File: src/rtl/lifo_stack.sv
// lifo_stack: valid/ready last-in-first-out buffer with concurrent push/pop and empty bypass.
// Define LIFO_FLUSH_EN to add a synchronous flush input that empties the stack.
module lifo_stack #(
  parameter int WIDTH = 8,
  parameter int DEPTH = 8,
  parameter int LVL_W = $clog2(DEPTH + 1)
) (
  input  logic             clk,
  input  logic             rst,
`ifdef LIFO_FLUSH_EN
  input  logic             flush,
`endif
  input  logic [WIDTH-1:0] in_data,
  input  logic             in_valid,
  output logic             in_ready,
  output logic [WIDTH-1:0] out_data,
  output logic             out_valid,
  input  logic             out_ready,
  output logic [LVL_W-1:0] level,
  output logic             full,
  output logic             empty
);

  localparam int ADDR_W = (DEPTH > 1) ? $clog2(DEPTH) : 1;

  // Handshake: a word moves on the rising edge when valid and ready are both high
  // on that side; ready/valid here never depend on the opposite side's output.
  logic [WIDTH-1:0]  mem_q [DEPTH];
  logic [LVL_W-1:0]  sp_q;
  logic [LVL_W-1:0]  sp_d;
  logic              wr_en;
  logic [ADDR_W-1:0] wr_addr;
  logic [ADDR_W-1:0] top_addr;
  logic              flush_w;
  logic              push;
  logic              pop;

`ifdef LIFO_FLUSH_EN
  assign flush_w = flush;
`else
  assign flush_w = 1'b0;
`endif

  assign empty     = (sp_q == '0);
  assign full      = (sp_q == LVL_W'(DEPTH));
  assign level     = sp_q;
  assign top_addr  = ADDR_W'(sp_q - LVL_W'(1));
  assign in_ready  = !flush_w && (!full || out_ready);
  assign out_valid = !flush_w && (!empty || in_valid);
  assign out_data  = empty ? in_data : mem_q[top_addr];
  assign push      = in_valid && in_ready;
  assign pop       = out_valid && out_ready;

  always_comb begin
    sp_d    = sp_q;
    wr_en   = 1'b0;
    wr_addr = ADDR_W'(sp_q);
    if (flush_w) begin
      sp_d = '0;
    end else if (push && pop) begin
      // The incoming word is newer than the popped top, so it takes that slot.
      // When empty it was handed straight through and nothing is stored.
      if (!empty) begin
        wr_en   = 1'b1;
        wr_addr = top_addr;
      end
    end else if (push) begin
      wr_en = 1'b1;
      sp_d  = sp_q + LVL_W'(1);
    end else if (pop) begin
      sp_d = sp_q - LVL_W'(1);
    end
  end

  always_ff @(posedge clk) begin
    if (rst) begin
      sp_q <= '0;
    end else begin
      sp_q <= sp_d;
    end
  end

  always_ff @(posedge clk) begin
    if (wr_en && !rst) begin
      mem_q[wr_addr] <= in_data;
    end
  end

endmodule
File: config.mk
export PLATFORM = ihp-sg13g2
export DESIGN_NAME = lifo_stack
export DESIGN_NICKNAME = d
export VERILOG_FILES = /design/src/rtl/lifo_stack.sv
export SDC_FILE = /design/constraint.sdc
export NUM_CORES = 1
export LEC_CHECK = 0
export ABC_AREA = 0
export BUFFER_PORTS_ARGS = -buffer_cell sg13g2_buf_4
export CORE_ASPECT_RATIO = 0.75
export CORE_MARGIN = 18
export CORE_UTILIZATION = 50
export DETAILED_ROUTE_END_ITERATION = 10
export GPL_TIMING_DRIVEN = 0
export PLACE_DENSITY_LB_ADDON = 0.2
export SLEW_MARGIN = 30
export SYNTH_ARGS = -nofsm -noshare
export SYNTH_HDL_FRONTEND = slang
export SYNTH_SLANG_ARGS = --single-unit
File: constraint.sdc
create_clock -name clk -period 1.3 [get_ports clk]
set_input_delay 0.065 -clock clk [delete_from_list [all_inputs] [get_ports clk]]
set_output_delay 0.065 -clock clk [all_outputs]
set_load 0.02 [all_outputs]
==> results.py, run 1 <==
metrics = {
    "clock_network": {
        "cts_tree": "done",
        "insertion_delay_ps": 330,
        "clockBufferDepth": 2,
        "cts_htree_levels": 4,
        "path_clk_slew_ps": 40,
        "cts_made_buffers": 17,
        "clkSinkCount": 68,
        "root_buffer": "buf_4",
    },
    "timing": {
        "min_period_ps": 1470,
        "min_period_over_period_pct": 113,
        "drv_slew": 0,
        "clock.fmax_ghz": 0.682,
        "tightest_slew_ps": 301,
        "drv_fanout": 1,
        "final-setup-viol-count": 45,
        "hold_viol": 0,
        "finClkSkew_ps": 10.8,
        "timing.final.ws_setup_ps": -167,
        "rsz0062_at_grt": "true",
        "relSlewSlack_pct": 88.0,
    },
    "finish": {
        "stdcell_count": 484,
        "multiInputGateArea_um2": 2860,
        "final_core_util_pct": 72.1,
        "stdcell_area_um2": 8900,
        "drive_gt1_share_pct": 21.3,
        "n_antenna_cell": 0,
        "seqCellArea_um2": 3340,
        "final_common_cell": "tiehi",
        "final_cell_mix": "68 x tiehi, 65 x dfrbpq_1, 64 x mux2_1",
        "area_delta_synth_final_pct": 37.9,
        "final_nets": 486,
        "nFillCells": 496,
    },
    "setup_path": {
        "end_kind": "output port",
        "cpMostUsedCell": "o21ai_1",
        "worst-path-buf-inv": 2,
        "cp_max_fo": 6,
        "critPathKind": "flop to output port",
        "crit_chain": "buf_1, nor2b_2, a22oi_1, o21ai_1, o21ai_1, buf_4",
        "cp_slowest_cell": "nor2b_2",
        "path_delay_family": "compound AO/OA/AOI/OAI gates",
        "start_kind": "flop",
        "crit_required_ps": 1240,
        "critPathMaxStageDelay_ps": 250,
        "cp.arrival_ps": 1400,
    },
    "detailed_routing": {
        "viasPerCell": 5.98,
        "first_pass_iters": 4,
        "metal2_length_um": 7200,
        "ant_nets": 0,
        "drt_wl_total_um": 14100,
        "wl_metal4_um": 601,
        "dr_wl_metal3_um": 6290,
        "vias": 2892,
        "routedWlPerCell_um": 29.1,
        "drc": 0,
        "drt-initial-drc-count": 254,
    },
    "power_and_ir_drop": {
        "power.leakage_nw": 302,
        "ir_worst_vdd_v": 0.00603,
        "power_density_nw_per_um2": 610,
    },
    "synthesis": {
        "netlist_area_um2": 6450,
        "ys_seq_elements": 68,
        "ys_types": 31,
        "syn-mean-instance-area_um2": 20.6,
        "synth_warnings": 1,
        "seq_area_frac_synth_pct": 51.6,
        "syn_inst": 313,
    },
    "status": {
        "status": "finished, violations left",
        "violations": "max-fanout violations, negative setup slack",
    },
    "floorplanning": {
        "row_count": 25,
        "die_h_um": 134,
        "die-area_um2": 22500,
        "initial_core_util_pct": 52.3,
        "pin_count": 28,
        "core_area_um2": 12300,
        "tap_cells": 0,
        "die_w_um": 167,
    },
    "place": {
        "port-buffer-count": 24,
        "place_congestion": 0.467,
        "placed_area_um2": 7440,
        "dp.cells": 426,
        "hpwlAfterDp_um": 9190,
    },
    "flow_run": {
        "maxCapViolations": 0,
    },
    "global_routing": {
        "grt_first_pass_wirelength_um": 21100,
        "antenna_found_initial": 0,
        "gr-usage-all-layers_pct": 8.59,
        "grt_max_degree": 17,
        "grt.overflow.total": 0,
        "grt_pass1_vias": 2954,
    },
    "worst_hold_path": {
        "hold_path_class": "input port to flop",
    },
}
==> metal layers <==
layer   GRT usage [%]  share of wire (%)  up-vias
Metal3           13.7                 45      111
Metal1              -                  -     1445
Metal4              0                4.3        3
Metal2           21.8                 51     1333
Metal5              0              0.043        -
==> worst reg2reg max path, stage delays in order, from the launching register on <==
cell and delay (ps):
dfrbpq_2 230, buf_8 90, buf_8 70, nor2_2 50, a221oi_1 280, buf_1 150, o21ai_1 80, buf_8 130
mux2_1 140
==> synth_stat cells <==
master,n,area share (%)
dfrbpq_1,68,52
nand4_1,1,0.17
mux2_2,3,0.93
nor4_1,2,0.34
nand2_1,12,1.4
or4_1,1,0.23
tiehi,1,0.11
xor2_1,1,0.23
buf_1,8,0.90
nand3b_1,2,0.39
buf_4,3,0.68
nand3_1,6,0.84
a221oi_1,5,1.1
nor2b_1,24,3.4
xnor2_1,1,0.23
buf_2,8,1.1
buf_8,3,1.1
inv_1,13,1.1
nor3_1,5,0.70
mux2_1,64,18
o21ai_1,19,2.7
nor2_1,12,1.4
mux4_1,8,4.7
a21oi_1,16,2.3
nor3_2,1,0.25
and3_1,2,0.39
or2_1,7,0.98
nand2b_1,6,0.84
nor2b_2,1,0.20
a21o_1,3,0.59
a22oi_1,7,1.2
==> registers in the layout, indices dropped and copies added (netlist names) <==
register / count
level: 4
mem_q: 64
==> final cells by class <==
type / instances / area share [%]
Buffer: 21 / 5.18
Tie cell: 68 / 5.55
Clock buffer: 17 / 4.41
Timing Repair Buffer: 76 / 13.4
Clock inverter: 12 / 0.734
Multi-Input combinational cell: 209 / 32.1
Sequential cell: 68 / 37.5
Inverter: 13 / 1.12
==> cell families after synthesis <==
group           count (synthesis)  share of synthesized area (%)
simple gates                   82                           11.4
mux                            75                           23.7
flops                          68                           51.6
buf+inv                        35                           4.89
other cells                     1                          0.113
compound gates                 50                           7.82
xor+xnor                        2                          0.450
==> timing repair <==
item,in CTS,in global routing
hold endpoints to repair,12,0
setup buffers,12,9
endpoints found under the setup margin,71,76
hold buffers,10,0
pin swaps,6,12
resized for setup,66,34
==> worst paths after layout <==
kind	endpoint	depth (start not counted)	slack (ps)	start
worst min register to register	mem_q[4][4]	1	320	mem_q[4][4]
worst max-delay path	out_data[5]	6	-170	level[1]
worst min-delay path	level[0]	4	130	out_ready
worst max register to register	mem_q[6][5]	8	-50	level[1]
==> stage by stage <==
| stage | hold slack (ps) | TNS, ps | total power (W) | worst slack (ps) |
|---|---|---|---|---|
| final | 126 | -1950 | 0.00543 | -167 |
| after floorplan | 121 | 0 | 0.00356 | 51.7 |
| after global routing | 122 | -5210 | 0.00561 | -248 |
| after detailed placement | 231 | -11460 | 0.00375 | -458 |
| after global placement | 232 | -3790 | 0.00371 | -262 |
| after CTS | 110 | -1740 | 0.00540 | -225 |
==> power breakdown <==
group	total [W]	internal (W)	switching, W
clock	0.00156	0.000954	0.000610
sequential	0.00321	0.00313	0.0000775
combinational	0.000654	0.000376	0.000279
total	0.00543	0.00446	0.000967
No activity file was read; power rests on OpenSTA's default activity.
==> run 2, diff against run 1 <==
--- a/config.mk
+++ b/config.mk
@@ -7,7 +7,7 @@
 export LEC_CHECK = 0
 export ABC_AREA = 0
 export BUFFER_PORTS_ARGS = -buffer_cell sg13g2_buf_4
-export CORE_ASPECT_RATIO = 0.75
+export CORE_ASPECT_RATIO = 1.4
 export CORE_MARGIN = 18
 export CORE_UTILIZATION = 50
 export DETAILED_ROUTE_END_ITERATION = 10
@@ -17,3 +17,4 @@
 export SYNTH_ARGS = -nofsm -noshare
 export SYNTH_HDL_FRONTEND = slang
 export SYNTH_SLANG_ARGS = --single-unit
+export TNS_END_PERCENT = 10
==> run 2 against run 1 <==
Effect of this change:
- the run still ends with max-fanout violations, negative setup slack unresolved
- die area rose by 0.14%
- core utilization fell by 3.8 points
- non-clock buffer count fell by 12
==> results.py, run 2 (synthesized netlist as in run 1, its figures left out) <==
metrics = {
    "setup_path": {
        "end_kind": "output port",
        "start_kind": "flop",
        "crit_chain": "buf_16, buf_16, buf_16, buf_16, nor2b_1, a21oi_1, mux4_1, o21ai_1, buf_4",
        "crit_required_ps": 1240,
        "r2r_cells": 6,
        "cp_slowest_cell": "dfrbpq_2",
        "critPathKind": "flop to output port",
        "critPathMaxStageDelay_ps": 210,
        "cpMostUsedCell": "buf_16",
        "cp.arrival_ps": 1410,
        "cp_max_fo": 8,
    },
    "detailed_routing": {
        "ant_nets": 0,
        "metal2_length_um": 6650,
        "routedWlPerCell_um": 27.9,
        "vias": 2823,
        "first_pass_iters": 4,
        "dr_wl_metal3_um": 5310,
        "drc": 0,
        "wl_metal4_um": 1180,
        "drt_wl_total_um": 13200,
        "drt-initial-drc-count": 237,
        "viasPerCell": 5.98,
    },
    "timing": {
        "drv_slew": 0,
        "hold_viol": 0,
        "hold_ws_ps": 48.9,
        "finClkSkew_ps": 2.47,
        "timing.final.ws_setup_ps": -171,
        "tightest_slew_ps": 485,
        "clock.fmax_ghz": 0.680,
        "drv_fanout": 1,
        "relSlewSlack_pct": 80.7,
        "setup-tns-final_ps": -2160,
        "min_period_ps": 1470,
        "min_period_over_period_pct": 113,
        "final-setup-viol-count": 26,
        "rsz0062_at_grt": "true",
    },
    "place": {
        "port-buffer-count": 24,
        "dp.cells": 426,
        "hpwlAfterDp_um": 8950,
        "place_congestion": 0.464,
        "placed_area_um2": 7440,
    },
    "floorplanning": {
        "row_count": 35,
        "die_w_um": 132,
        "die_h_um": 170,
        "tap_cells": 0,
        "die-area_um2": 22500,
        "core_area_um2": 12600,
        "initial_core_util_pct": 51.0,
        "pin_count": 28,
    },
    "finish": {
        "final_cell_mix": "68 x tiehi, 64 x mux2_1, 64 x dfrbpq_1",
        "top_register": "mem_q",
        "stdcell_area_um2": 8630,
        "stdcell_count": 472,
        "nFillCells": 573,
        "final_common_cell": "tiehi",
        "largest_reg_flops": 64,
        "n_antenna_cell": 0,
        "final_nets": 474,
        "area_delta_synth_final_pct": 33.8,
        "drive_gt1_share_pct": 19.7,
        "final_core_util_pct": 68.3,
    },
    "clock_network": {
        "cts_htree_levels": 4,
        "cts_made_buffers": 17,
        "insertion_delay_ps": 330,
        "clockBufferDepth": 2,
        "clkSinkCount": 68,
        "cts_tree": "done",
        "root_buffer": "buf_4",
        "path_clk_slew_ps": 30,
    },
    "global_routing": {
        "grt.overflow.total": 0,
        "antenna_found_initial": 0,
        "grt_pass1_vias": 2858,
        "grt_first_pass_wirelength_um": 20400,
        "gr-usage-all-layers_pct": 8.62,
        "grt_max_degree": 17,
    },
    "status": {
        "status": "finished, violations left",
        "violations": "max-fanout violations, negative setup slack",
    },
    "power_and_ir_drop": {
        "power.leakage_nw": 323,
        "ir_worst_vdd_v": 0.00769,
        "power_density_nw_per_um2": 625,
    },
    "worst_hold_path": {
        "min_path_cells": 5,
        "hold_path_class": "input port to flop",
    },
    "flow_run": {
        "maxCapViolations": 0,
    },
}
==> run 2: cell types whose count changed in the layout (fill, tap and decap cells not counted), sizes merged <==
cell,change
dlygate4sd3,-1
buf,-11
==> run 2: cell type report <==
| cell class | count | area (um^2) | share of cell area [%] |
|---|---|---|---|
| flip-flops and latches | 68 | 3340 | 38.7 |
| multi-input cells | 209 | 2820 | 32.7 |
| repair buffers | 64 | 1020 | 11.8 |
| tie cells | 68 | 494 | 5.72 |
| plain buffers | 21 | 415 | 4.82 |
| clock buffers | 17 | 392 | 4.54 |
| inverters | 13 | 83.5 | 0.967 |
| clock inverters | 12 | 65.3 | 0.757 |
==> run 2: final timing paths <==
path	start	end	slack, ps
setup / recovery	level[1]	out_data[5]	-170
hold / removal	in_valid	level[2]	50
setup reg to reg	level[1]	mem_q[5][5]	-130
hold reg to reg	mem_q[6][0]	mem_q[6][0]	320
==> run 2: where the power goes <==
| group | switching (W) | internal [W] |
|---|---|---|
| Clock | 0.000631 | 0.000955 |
| Sequential | 0.0000740 | 0.00313 |
| Combinational | 0.000257 | 0.000347 |
==> run 2: metal layers <==
layer   GRT usage, %  part of all wire [%]
Metal3          12.5                    40
Metal4         0.705                   9.0
Metal2          22.8                    51
Metal5             0                 0.091
==> run 2: timing repair <==
item / 4_1_cts / 5_1_grt
setup endpoints to repair: 78 / 73
pin swaps: 6 / 9
gates resized for setup: 67 / 15
hold endpoints to repair: 12 / 0
hold buffers: 9 / 0
setup buffers: 7 / 2
==> run 2: per-stage QoR <==
| stage | setup slack [ps] | power (W) |
|---|---|---|
| floorplan | 51.7 | 0.00356 |
| global placement | -265 | 0.00371 |
| detailed placement | -467 | 0.00374 |
| CTS | -212 | 0.00539 |
| global route | -283 | 0.00556 |
| finish | -171 | 0.00539 |
==> run 2: critical path, delay by kind of cell, from the launching register on <==
kind	cells	cell delay (ps)
AND/OR/NAND/NOR	1	50
AO/OA/AOI/OAI	2	170
flip-flops	1	210
multiplexers	1	190
buffers and inverters	5	440
